File: src/rtl/music_playback_ctrl.sv
// Song playback sequencer: resets a memory unit's read pointer, fetches {note,len} entries
// one at a time, and times each note and its trailing silent gap. Supports play, pause and stop.
module music_playback_ctrl #(
  parameter int unsigned NOTE_W     = 5,
  parameter int unsigned LEN_W      = 3,
  parameter int unsigned DATA_WIDTH = NOTE_W + LEN_W,
  parameter int unsigned SEL_W      = 3,
  parameter int unsigned IDX_W      = 10,
  parameter int unsigned BEAT_TICKS = 12500000,
  parameter int unsigned GAP_TICKS  = 1250000
) (
  input  logic                  clk,
  input  logic                  rst,
  input  logic                  play,
  input  logic                  stop,
  input  logic                  pause,
  input  logic [SEL_W-1:0]      song_sel,
  input  logic [DATA_WIDTH-1:0] mem_data,
  input  logic                  mem_valid,
  input  logic [IDX_W-1:0]      mem_duration,
  output logic [SEL_W-1:0]      mem_select,
  output logic                  mem_read_en,
  output logic                  mem_read_rst,
  output logic [NOTE_W-1:0]     note_out,
  output logic                  note_valid,
  output logic                  playing,
  output logic                  paused,
  output logic [IDX_W-1:0]      index,
  output logic                  done
);

  localparam int unsigned MAX_TICKS = ((2 ** LEN_W) - 1) * BEAT_TICKS;
  localparam int unsigned CNT_W     = $clog2(MAX_TICKS + 1);
  localparam logic [CNT_W-1:0] GAP_CNT = CNT_W'(GAP_TICKS);

  typedef enum logic [2:0] {
    S_IDLE, S_RST_PTR, S_FETCH, S_WAIT, S_PLAY, S_GAP, S_DONE
  } state_t;

  state_t              state_q, state_d;
  logic [SEL_W-1:0]    sel_q, sel_d;
  logic                paused_q, paused_d;
  logic [IDX_W-1:0]    index_q, index_d;
  logic [CNT_W-1:0]    cnt_q, cnt_d;
  logic [NOTE_W-1:0]   note_q, note_d;
  logic [LEN_W-1:0]    len_w;
  logic [NOTE_W-1:0]   note_w;

  assign len_w  = mem_data[LEN_W-1:0];
  assign note_w = mem_data[DATA_WIDTH-1:LEN_W];

  always_ff @(posedge clk) begin
    if (rst) begin
      state_q  <= S_IDLE;
      sel_q    <= '0;
      paused_q <= 1'b0;
      index_q  <= '0;
      cnt_q    <= '0;
      note_q   <= '0;
    end else begin
      state_q  <= state_d;
      sel_q    <= sel_d;
      paused_q <= paused_d;
      index_q  <= index_d;
      cnt_q    <= cnt_d;
      note_q   <= note_d;
    end
  end

  always_comb begin
    state_d  = state_q;
    sel_d    = sel_q;
    paused_d = paused_q;
    index_d  = index_q;
    cnt_d    = cnt_q;
    note_d   = note_q;
    case (state_q)
      S_IDLE: if (play) begin
        sel_d   = song_sel;
        index_d = '0;
        state_d = S_RST_PTR;
      end
      S_RST_PTR: state_d = S_FETCH;
      S_FETCH:   state_d = (index_q == mem_duration) ? S_DONE : S_WAIT;
      S_WAIT: begin
        if (!mem_valid) begin
          state_d = S_DONE;
        end else if (len_w == '0) begin
          index_d = index_q + IDX_W'(1);
          state_d = S_FETCH;
        end else begin
          note_d  = note_w;
          cnt_d   = CNT_W'((32'(len_w) * BEAT_TICKS) - 32'd1);
          state_d = S_PLAY;
        end
      end
      S_PLAY: if (!paused_q) begin
        // With no gap the note runs the counter to zero and goes straight to the next fetch.
        if (cnt_q == GAP_CNT && GAP_TICKS == 0) begin
          index_d = index_q + IDX_W'(1);
          state_d = S_FETCH;
        end else begin
          cnt_d = cnt_q - CNT_W'(1);
          if (cnt_q == GAP_CNT) state_d = S_GAP;
        end
      end
      S_GAP: if (!paused_q) begin
        if (cnt_q == '0) begin
          index_d = index_q + IDX_W'(1);
          state_d = S_FETCH;
        end else begin
          cnt_d = cnt_q - CNT_W'(1);
        end
      end
      S_DONE: begin
        paused_d = 1'b0;
        state_d  = S_IDLE;
      end
      default: state_d = S_IDLE;
    endcase
    if (pause && (state_q == S_PLAY || state_q == S_GAP)) paused_d = ~paused_q;
    if (play && paused_q) paused_d = 1'b0;
    if (stop && state_q != S_IDLE) begin
      state_d  = S_IDLE;
      paused_d = 1'b0;
      index_d  = index_q;
    end
  end

  assign mem_select   = sel_q;
  assign mem_read_rst = (state_q == S_RST_PTR);
  assign mem_read_en  = (state_q == S_FETCH) && (index_q != mem_duration);
  assign note_out     = (state_q == S_PLAY && !paused_q) ? note_q : '0;
  assign note_valid   = (state_q == S_PLAY) && !paused_q && (note_q != '0);
  assign playing      = (state_q != S_IDLE);
  assign done         = (state_q == S_DONE);
  assign paused       = paused_q;
  assign index        = index_q;

endmodule

File: config.mk
export PLATFORM = ihp-sg13g2
export DESIGN_NAME = music_playback_ctrl
export DESIGN_NICKNAME = d
export VERILOG_FILES = /design/src/rtl/music_playback_ctrl.sv
export SDC_FILE = /design/constraint.sdc
export NUM_CORES = 1
export LEC_CHECK = 0
export ABC_AREA = 1
export BUFFER_PORTS_ARGS = -buffer_cell sg13g2_buf_2
export CAP_MARGIN = 20
export CORE_UTILIZATION = 55
export CTS_CLUSTER_SIZE = 4
export DETAILED_ROUTE_END_ITERATION = 8
export HOLD_SLACK_MARGIN = 0.15
export PLACE_DENSITY_LB_ADDON = 0.25
export SLEW_MARGIN = 20
export SYNTH_ARGS = -nofsm -noshare
export SYNTH_HDL_FRONTEND = slang
export SYNTH_SLANG_ARGS = --single-unit
File: constraint.sdc
create_clock -name clk -period 2.29 [get_ports clk]
set_input_delay 0.229 -clock clk [delete_from_list [all_inputs] [get_ports clk]]
set_output_delay 0.229 -clock clk [all_outputs]
set_load 0.02 [all_outputs]
==> qor.txt, run 1 <==
Clock period minus worst slack: 1.94 ns
H-tree depth: 3
Final hold vios: 0
Register bit total from synthesis: 49
CTS root buf: buf_4
WL Metal3: 5090 µm
Unique masters post-synth: 30
Setup CP Type: reg -> reg
Multi-input gate area: 3260 µm²
N_taps: 0
Leakage: 253 nW
Detail Placement HPWL: 9480 µm
Routed Antenna Nets: 0
Nets: 630
Maximum VDD drop: 0.0165 V
Placed cell count: 589
Max-slew violations: 0
Initial Utilization: 0.576
Drt pass-1 iters: 4
Yosys top cell area share: 0.385
Post-route DRC: 0
Die W: 142 µm
CTS tree: built
Port Buffers: 50
Crit path DAT: 2.06 ns
Latest clock arrival within the worst-skew pair: 0.24 ns
Leading area contributor after synthesis: dfrbpq_1
# rows: 27
Clock Skew: 0.00531 ns
Fin cells: 608
CP endpoint kind: register
Most common cell in the netlist: nor2_1
Sequential share of the synthesized area: 0.385
Max FO, Critical Path: 8
FF/Latch Area: 2400 µm²
Synth Flop Type: dfrbpq_1
Routability Congestion: 0.500
Final setup violation count: 0
Initial antenna violation count: 0
Synth top cells by count: nor2_1 (70), nand2_1 (69), inv_1 (54), dfrbpq_1 (49), a21oi_1 (39)
Hold WC Path Type: in -> reg
Run status: complete, no violations
Post-Synthesis Cells: 487
Fin Setup TNS: 0 ns
Period Utilization, post-route: 0.849
Remaining global-route overflow: 0
Initial drt markers: 276
Synth area leaders: dfrbpq_1 (38%), nor2_1 (8.1%), nand2_1 (8.0%)
Avg WL per Cell: 19.3 µm
Setup WS pre-CTS: 0.390 ns
WL Metal4: 470 µm
Fmax: 514 MHz
Clock Sinks: 49
Cell area after synthesis: 6240 µm²
RSZ-0062 raised after global routing: false
Total CTS buffers: 9
Global-route wire length before repair: 19,200 µm
Setup crit start kind: register
Largest net degree at the start of global routing: 9
Hold WS: 0.194 ns
Filler cell count: 604
Metal2 WL: 6170 µm
P per Cell Area: 529 nW/µm²
GRT Util Overall: 0.0826
Die H: 142 µm
Setup Buffers After CTS: 0
DIE AREA: 20,000 µm²
Vias per cell: 5.53
Max-cap violations: 0
Slew headroom: 0.870
Max-fanout violation count: 0
Placed cell areas: 6960 µm²
Worst setup margin: 0.346 ns
Design Area, Final: 7180 µm²
Final WL: 11,700 µm
Antenna cells: 0
Number of global-route vias before repair: 3,280
IO Count: 51
CTS clk-pin slew, worst paths: 0.05 ns
Area grow syn2layout: 15.0%
Worst-margin pin slew: 0.325 ns
Longest Clk Path Bufs: 2
Hold Path Stages: 3
Share of layout cells above drive strength 1: 0.140
Routed via count: 3,361
Warnings, synthesis: 1
Core Area: 10,800 µm²
Syn Area/Cell: 12.8 µm²
CP required: 2.40 ns
FF-to-FF path depth: 11
==> cell usage in the layout, fill, tap and decap left out <==
master         synthesis  layout
buf_1                 14      26
buf_2                  1      50
o21ai_1               18      18
nand2b_1              10      10
dlygate4sd3_1          0       3
xor2_1                 8       8
a21oi_2                8       8
nor2_2                 3       3
dfrbpq_1              49      49
a21oi_1               39      39
or2_1                  3       3
nor2b_1               18      18
inv_1                 54      61
nor2_1                70      70
nand3_1               35      35
a22oi_1                5       5
nor3_1                31      31
and3_1                 1       1
nand3b_1               4       4
buf_4                  3       9
a221oi_1               1       1
nand2_1               69      69
nor4_1                 6       6
nand4_1                5       5
nor3_2                 2       2
xnor2_1               12      12
inv_2                  1       1
tiehi                  1      49
nand2_2               12      12
==> layer usage <==
metal / up-vias / share of wire / track usage
Metal5: - / 0 / 0
Metal4: 0 / 0.040 / 0.00139
Metal3: 69 / 0.43 / 0.126
Metal2: 1485 / 0.53 / 0.213
Metal1: 1807 / - / -
==> worst max-delay path, cell delays in order, from the launching register on <==
cell      delay, ns
dfrbpq_1       0.23
nor2_2         0.09
nand4_1        0.23
nor3_2         0.17
nand3_1        0.25
nor3_1         0.21
nand3_1        0.17
nor3_1         0.11
nor2b_1        0.08
buf_1          0.15
nor2_1         0.08
nor3_1         0.05
==> cell type report <==
type | instances | area share
Multi-Input combinational cell | 360 | 0.454
Sequential cell | 49 | 0.334
Timing Repair Buffer | 79 | 0.0963
Tie cell | 49 | 0.0495
Inverter | 55 | 0.0420
Clock buffer | 9 | 0.0182
Clock inverter | 7 | 0.00531
==> flip-flops by register name, summed over array words and instances, names as in the netlist <==
signal	cells
paused	1
state_q	3
index	10
mem_select	3
cnt_q	27
note_q	5
==> repair_timing <==
| item | 4_1_cts | 5_1_grt |
|---|---|---|
| endpoints found under the hold margin | 3 | 0 |
| hold buffers | 3 | 0 |
| gates resized for setup | 0 | 0 |
==> path summary, 6_finish.rpt <==
kind,startpoint,to,slack [ns]
min reg2reg,cnt_q[4]$_SDFFE_PP0P_,cnt_q[4]$_SDFFE_PP0P_,0.32
max reg2reg,cnt_q[0]$_SDFFE_PP0P_,cnt_q[5]$_SDFFE_PP0P_,0.35
max,cnt_q[0]$_SDFFE_PP0P_,cnt_q[5]$_SDFFE_PP0P_,0.35
min,pause,paused$_SDFFE_PP0P_,0.19
==> kinds of logic after synthesis <==
group | share of synthesized area
other | 0.00116
DFF | 0.385
buffers and inverters | 0.0916
xor gates and xnor gates | 0.0465
and+or+nand+nor | 0.363
AOI/OAI and AO/OA | 0.113
==> metrics by stage <==
step / utilization / total power [mW]
2_1_floorplan: - / 3.08
3_3_place_gp: 0.643 / 3.38
3_5_place_dp: 0.643 / 3.43
4_1_cts: 0.663 / 3.79
5_1_grt: 0.663 / 4.08
6_report: 0.663 / 3.79
==> where the power goes <==
| part | total [mW] | switching [mW] | internal (mW) |
|---|---|---|---|
| Combinational | 1.77 | 1.10 | 0.677 |
| Sequential | 1.67 | 0.157 | 1.51 |
| Clock | 0.352 | 0.198 | 0.154 |
| Total | 3.79 | 1.45 | 2.34 |
(Power assumes the default switching activity.)
==> inputs of run 2 (changes only) <==
--- a/config.mk
+++ b/config.mk
@@ -8,7 +8,7 @@
 export ABC_AREA = 1
 export BUFFER_PORTS_ARGS = -buffer_cell sg13g2_buf_2
 export CAP_MARGIN = 20
-export CORE_UTILIZATION = 55
+export CORE_UTILIZATION = 53
 export CTS_CLUSTER_SIZE = 4
 export DETAILED_ROUTE_END_ITERATION = 8
 export HOLD_SLACK_MARGIN = 0.15
==> constraint.sdc (replaced) <==
create_clock -name clk -period 1.65 [get_ports clk]
set_input_delay 0.165 -clock clk [delete_from_list [all_inputs] [get_ports clk]]
set_output_delay 0.165 -clock clk [all_outputs]
set_load 0.02 [all_outputs]
==> qor.txt, run 2 (synthesized netlist as in run 1, its figures left out) <==
Run status: finished with violations
Failing checks: negative setup slack
Hold WC Path Type: in -> reg
Reg power frac: 0.399 (-0.041)
Core Area: 11,400 µm² (+5.6%)
Leakage: 263 nW (+4.0%)
Die W: 144 µm (+1.4%)
Initial Utilization: 0.546 (-0.0305)
GRT Util Overall: 0.0874 (+0.00480)
Port Buffers: 50 (unchanged)
Vias per cell: 5.57 (+0.74%)
Sw Ratio: 0.384 (+0.00166)
Clock Sinks: 49 (unchanged)
Area grow syn2layout: 24.3%
Worst-margin pin slew: 0.294 ns (-0.0314 ns)
CP required: 1.77 ns (-0.63 ns)
Period Utilization, post-route: 1.01 (+0.157)
Routed Antenna Nets: 0 (unchanged)
Fin util: 0.679 (+0.0156)
Critical path cell sequence: nor2_2 > nand4_1 > nor3_2 > nand4_1 > nor3_2 > nand4_1 > nand2_2 > buf_2 > nand2_1 > nand2_1 > nor2_2
Die H: 144 µm (+1.4%)
Routed via count: 3,603 (+7.2%)
Reg2Reg Setup Slack: -0.01 ns (-0.36 ns)
Most used cell along the critical path: nand4_1
Hold Path Stages: 4 (+1)
Final hold vios: 0 (unchanged)
Clock Skew: 0.00779 ns (+0.00248 ns)
Remaining global-route overflow: 0 (unchanged)
P per Cell Area: 750 nW/µm² (+42%)
RR Endpoint: cnt_q[25]$_SDFFE_PP0P_
Share of layout cells above drive strength 1: 0.189 (+0.0488)
Fin cells: 647 (+6.4%)
Drt pass-1 iters: 5 (+1)
FF/Latch Area: 2400 µm² (+0.15%)
Most common cell after layout, fill and taps aside: nor2_1
# rows: 28 (+3.7%)
Global-route wire length before repair: 20,600 µm (+7.5%)
Latest clock arrival within the worst-skew pair: 0.23 ns (about the same)
FF-to-FF path depth: 11 (unchanged)
Hold Startpoint: play
Max stage delay on crit path: 0.20 ns (-0.05 ns)
Endpoint, Worst Hold: paused$_SDFFE_PP0P_
IO Count: 51 (unchanged)
Largest reg by FF count: cnt_q
Max FO, Critical Path: 7 (-1)
Clk pwr share: 0.083 (-0.010)
RSZ-0062 raised after global routing: true
Maximum VDD drop: 0.0105 V (-37%)
H-tree depth: 3 (unchanged)
Nets: 669 (+6.2%)
Initial drt markers: 274 (-0.72%)
Number of global-route vias before repair: 3,416 (+4.1%)
Crit path DAT: 1.78 ns (-0.28 ns)
Routability Congestion: 0.486 (-2.9%)
Reg-to-Reg Start: cnt_q[1]$_SDFFE_PP0P_
Design Area, Final: 7760 µm² (+8.1%)
Largest net degree at the start of global routing: 9 (unchanged)
Critical path's slowest cell: dfrbpq_2
Setup CP Type: reg -> reg
Post-route DRC: 0 (unchanged)
CTS tree: built
Final WL: 13,100 µm (+12%)
Max-slew violations: 0 (unchanged)
Avg WL per Cell: 20.2 µm (+4.9%)
Combinational power share: 0.518 (+0.050)
Placed cell areas: 7100 µm² (+2.0%)
Final setup violation count: 4 (+4)
Fmax: 602 MHz (+17%)
Most frequent cells in the layout: nor2_1 (69), nand2_1 (64), inv_1 (60), buf_2 (55), tiehi (49)
N_taps: 0 (unchanged)
Initial antenna violation count: 0 (unchanged)
Setup crit start kind: register
Total Power: 5.82 mW (+53%)
CTS root buf: buf_4
Clock period minus worst slack: 1.66 ns (-0.284 ns)
P_int: 3.58 mW (+53%)
Filler cell count: 600 (-0.66%)
NetSw: 2.24 mW (+54%)
Detail Placement HPWL: 10,100 µm (+6.4%)
Max-fanout violation count: 0 (unchanged)
CP endpoint kind: register
Antenna cells: 0 (unchanged)
DIE AREA: 20,600 µm² (+2.8%)
Total CTS buffers: 9 (unchanged)
Max FFs per register: 27 (unchanged)
Placed cell count: 604 (+2.5%)
Max-cap violations: 0 (unchanged)
Multi-input gate area: 3390 µm² (+3.9%)
Slew headroom: 0.883 (+0.0125)
CTS clk-pin slew, worst paths: 0.05 ns (about the same)
Worst setup margin: -0.0100 ns (-0.356 ns)
Longest Clk Path Bufs: 2 (unchanged)
[run 2: cell count changes in the layout (fill, tap and decap cells not counted), sizes merged]
cell         previous run  this run
dlygate4sd3             3        10
buf                    85       117
[run 2: worst max-delay path, delay by kind of cell (launching register included)]
kind	cells	cell delay, ns
buffers and inverters	1	0.14
and+or+nand+nor	10	1.22
DFF	1	0.20
[run 2: how the worst max path moves through the flow]
stage / to / slack [ns] / startpoint
floorplan: cnt_q[22]$_SDFFE_PP0P_ / -0.11 / cnt_q[0]$_SDFFE_PP0P_
global placement: index[9]$_SDFFE_PP0P_ / 0.08 / cnt_q[0]$_SDFFE_PP0P_
detailed placement: cnt_q[10]$_SDFFE_PP0P_ / -0.04 / cnt_q[1]$_SDFFE_PP0P_
CTS: index[9]$_SDFFE_PP0P_ / 0.01 / cnt_q[1]$_SDFFE_PP0P_
global route: cnt_q[25]$_SDFFE_PP0P_ / -0.09 / cnt_q[1]$_SDFFE_PP0P_
finish: cnt_q[25]$_SDFFE_PP0P_ / -0.01 / cnt_q[1]$_SDFFE_PP0P_
[run 2: power groups by stage]
stage / registers [mW] / clock network [mW] / logic (mW)
6_report: 2.32 / 0.485 / 3.02
5_1_grt: 2.35 / 0.553 / 3.32
4_1_cts: 2.31 / 0.504 / 2.65
3_5_place_dp: 2.34 / 0 / 2.60
3_3_place_gp: 2.32 / 0 / 2.52
2_1_floorplan: 2.32 / 0 / 1.99
[run 2: area by class of cell]
| class | instances | area share |
|---|---|---|
| repair buffers | 118 | 0.146 |
| tie cells | 49 | 0.0458 |
| inverters | 55 | 0.0395 |
| flip-flops and latches | 49 | 0.310 |
| clock buffers | 9 | 0.0168 |
| clock inverters | 7 | 0.00491 |
| multi-input cells | 360 | 0.437 |
[run 2: timing repair]
action	4_1_cts	5_1_grt
hold buffers	10	0
endpoints found under the hold margin	14	0
cloned	0	0
pin swaps	1	12
setup buffers	2	15
gates resized for setup	2	38
setup endpoints to repair	12	38
[run 2: layer usage]
metal | vias to the layer above | wire length, µm | part of all wire | track usage
Metal5 | - | 0 | 0 | 0
Metal3 | 133 | 5410 | 0.41 | 0.131
Metal4 | 0 | 757 | 0.058 | 0
Metal1 | 1883 | - | - | -
Metal2 | 1587 | 6920 | 0.53 | 0.230
[run 2: through the flow]
step           hold WS, ns  setup WS, ns  setup TNS [ns]
2_1_floorplan        0.264        -0.111           -1.49
3_3_place_gp         0.292        0.0834               0
3_5_place_dp         0.301       -0.0440          -0.174
4_1_cts              0.153        0.0141               0
5_1_grt              0.161       -0.0926           -2.40
6_report             0.167       -0.0100         -0.0245
==> inputs of run 3 (changes only) <==
--- a/config.mk
+++ b/config.mk
@@ -8,7 +8,9 @@
 export ABC_AREA = 1
 export BUFFER_PORTS_ARGS = -buffer_cell sg13g2_buf_2
 export CAP_MARGIN = 20
-export CORE_UTILIZATION = 53
+export CELL_PAD_IN_SITES_DETAIL_PLACEMENT = 0
+export CELL_PAD_IN_SITES_GLOBAL_PLACEMENT = 2
+export CORE_UTILIZATION = 33
 export CTS_CLUSTER_SIZE = 4
 export DETAILED_ROUTE_END_ITERATION = 8
 export HOLD_SLACK_MARGIN = 0.15
==> qor.txt, run 3 (synthesized netlist as in run 1, its figures left out) <==
Setup CP Type: reg -> reg
Clock period minus worst slack: 1.61 ns (-0.0543 ns)
Placed cell count: 611 (+1.2%)
H-tree depth: 3 (unchanged)
Fmax: 623 MHz (+3.4%)
Reg power frac: 0.391 (-0.008)
Nets: 672 (+0.45%)
Hold Path Stages: 3 (-1)
Max FFs per register: 27 (unchanged)
Port Buffers: 50 (unchanged)
Clock Sinks: 49 (unchanged)
Multi-input gate area: 3470 µm² (+2.5%)
Clock Skew: 0.0107 ns (+0.00291 ns)
P_int: 3.61 mW (+0.80%)
Final hold vios: 0 (unchanged)
Max stage delay on crit path: 0.21 ns (about the same)
CP endpoint kind: register
Longest Clk Path Bufs: 2 (unchanged)
Initial Utilization: 0.335 (-0.211)
Most frequent cells in the layout: inv_1 (61), nand2_1 (59), buf_2 (55), nor2_1 (51)
Global-route wire length before repair: 21,800 µm (+5.6%)
Period Utilization, post-route: 0.973 (-0.0329)
Most common cell after layout, fill and taps aside: inv_1
Max FO, Critical Path: 8 (+1)
DIE AREA: 29,800 µm² (+45%)
Final setup violation count: 0 (-4)
IO Count: 51 (unchanged)
Design Area, Final: 7880 µm² (+1.5%)
Initial drt markers: 125 (-54%)
Latest clock arrival within the worst-skew pair: 0.24 ns (about the same)
Routed Antenna Nets: 0 (unchanged)
Largest reg by FF count: cnt_q
Number of global-route vias before repair: 3,645 (+6.7%)
Most used cell along the critical path: nor3_2
Die H: 173 µm (+20%)
Filler cell count: 1,217 (+100%)
Placed cell areas: 7150 µm² (+0.79%)
Critical path cell sequence: nor2_2 > nand4_1 > nor3_2 > buf_2 > nand3_1 > nor3_2 > nand3_1 > nor3_2 > nor2b_2 > buf_8 > nor2_1 > nor3_1
Clk pwr share: 0.088 (+0.005)
Antenna cells: 0 (unchanged)
Max-slew violations: 0 (unchanged)
Area grow syn2layout: 26.2%
Hold WC Path Type: in -> reg
Largest net degree at the start of global routing: 9 (unchanged)
Setup crit start kind: register
Leakage: 697 nW (+160%)
Maximum VDD drop: 0.0239 V (+130%)
Crit path DAT: 1.72 ns (-0.06 ns)
Critical path's slowest cell: dfrbpq_2
Max-fanout violation count: 0 (unchanged)
Post-route DRC: 0 (unchanged)
NetSw: 2.29 mW (+2.2%)
Vias per cell: 5.32 (-4.4%)
Combinational power share: 0.521 (+0.003)
FF-to-FF path depth: 12 (+1)
Worst setup margin: 0.0442 ns (+0.0543 ns)
Initial antenna violation count: 0 (unchanged)
Share of layout cells above drive strength 1: 0.220 (+0.0314)
Avg WL per Cell: 21.2 µm (+4.7%)
# rows: 36 (+29%)
Remaining global-route overflow: 0 (unchanged)
Core Area: 18,600 µm² (+63%)
CTS root buf: buf_4
Final WL: 13,800 µm (+5.2%)
CTS tree: built
Sw Ratio: 0.388 (+0.00332)
CTS clk-pin slew, worst paths: 0.06 ns (about the same)
P per Cell Area: 749 nW/µm² (-0.19%)
RSZ-0062 raised after global routing: true
CP required: 1.77 ns (about the same)
N_taps: 0 (unchanged)
Routed via count: 3,459 (-4.0%)
Slew headroom: 0.882 (-0.00106)
Setup WS pre-CTS: -0.0275 ns (+0.0165 ns)
GRT Util Overall: 0.0636 (-0.0238)
Routability Congestion: 0.485 (-0.12%)
Drt pass-1 iters: 4 (-1)
Fin cells: 650 (+0.46%)
Die W: 173 µm (+20%)
FF/Latch Area: 2400 µm² (about the same)
Detail Placement HPWL: 10,600 µm (+5.2%)
Worst-margin pin slew: 0.296 ns (+0.00267 ns)
Run status: complete, no violations
Total CTS buffers: 9 (unchanged)
Max-cap violations: 0 (unchanged)
Hold WS: 0.175 ns (+0.00880 ns)
run 3: cell count changes in the layout (fill, tap and decap cells not counted), sizes merged:
cell  before  now
buf      117  120
run 3: power by group through the flow:
stage	Clock (mW)	Combinational, mW	Sequential (mW)
after CTS	0.552	2.79	2.29
after detailed placement	0	2.67	2.32
after floorplan	0	1.99	2.32
after global placement	0	2.67	2.32
after global routing	0.592	3.43	2.34
final	0.519	3.08	2.30
run 3: worst paths after layout:
| path | end | from | slack [ns] |
|---|---|---|---|
| worst max register to register | cnt_q[7]$_SDFFE_PP0P_ | cnt_q[0]$_SDFFE_PP0P_ | 0.04 |
| worst min-delay path | state_q[2]$_SDFFE_PP0P_ | play | 0.18 |
| worst min register to register | cnt_q[4]$_SDFFE_PP0P_ | cnt_q[4]$_SDFFE_PP0P_ | 0.31 |
| worst max-delay path | cnt_q[7]$_SDFFE_PP0P_ | cnt_q[0]$_SDFFE_PP0P_ | 0.04 |
run 3: layer usage:
metal / track usage / vias to the layer above / routed length, µm
Metal4: 0 / 3 / 188
Metal2: 0.146 / 1532 / 7300
Metal5: 0 / - / 10
Metal3: 0.111 / 38 / 6270
Metal1: - / 1886 / -
run 3: stage by stage:
stage	power (mW)	setup TNS, ns	util
floorplan	4.30	-1.49	-
global placement	4.98	0	0.384
detailed placement	4.99	-0.0822	0.384
CTS	5.63	0	0.406
global route	6.36	-1.77	0.423
finish	5.90	0	0.423
run 3: critical path, delay by kind of cell, from the launching register on:
family        cells  cell delay (ns)
buf+inv           2             0.21
flops             1             0.21
simple gates     10             1.08
run 3: timing repair:
action,in CTS,in global routing
cloned,0,0
resized for setup,4,56
setup buffers,8,7
setup endpoints to repair,20,44
hold buffers,10,0
pin swaps,5,24
hold endpoints to repair,13,0
run 3: cell type report:
| cell class | instances | share of cell area |
|---|---|---|
| clock buffers | 9 | 0.0166 |
| repair buffers | 121 | 0.149 |
| tie cells | 49 | 0.0452 |
| inverters | 55 | 0.0387 |
| multi-input cells | 360 | 0.441 |
| flip-flops and latches | 49 | 0.305 |
| clock inverters | 7 | 0.00484 |
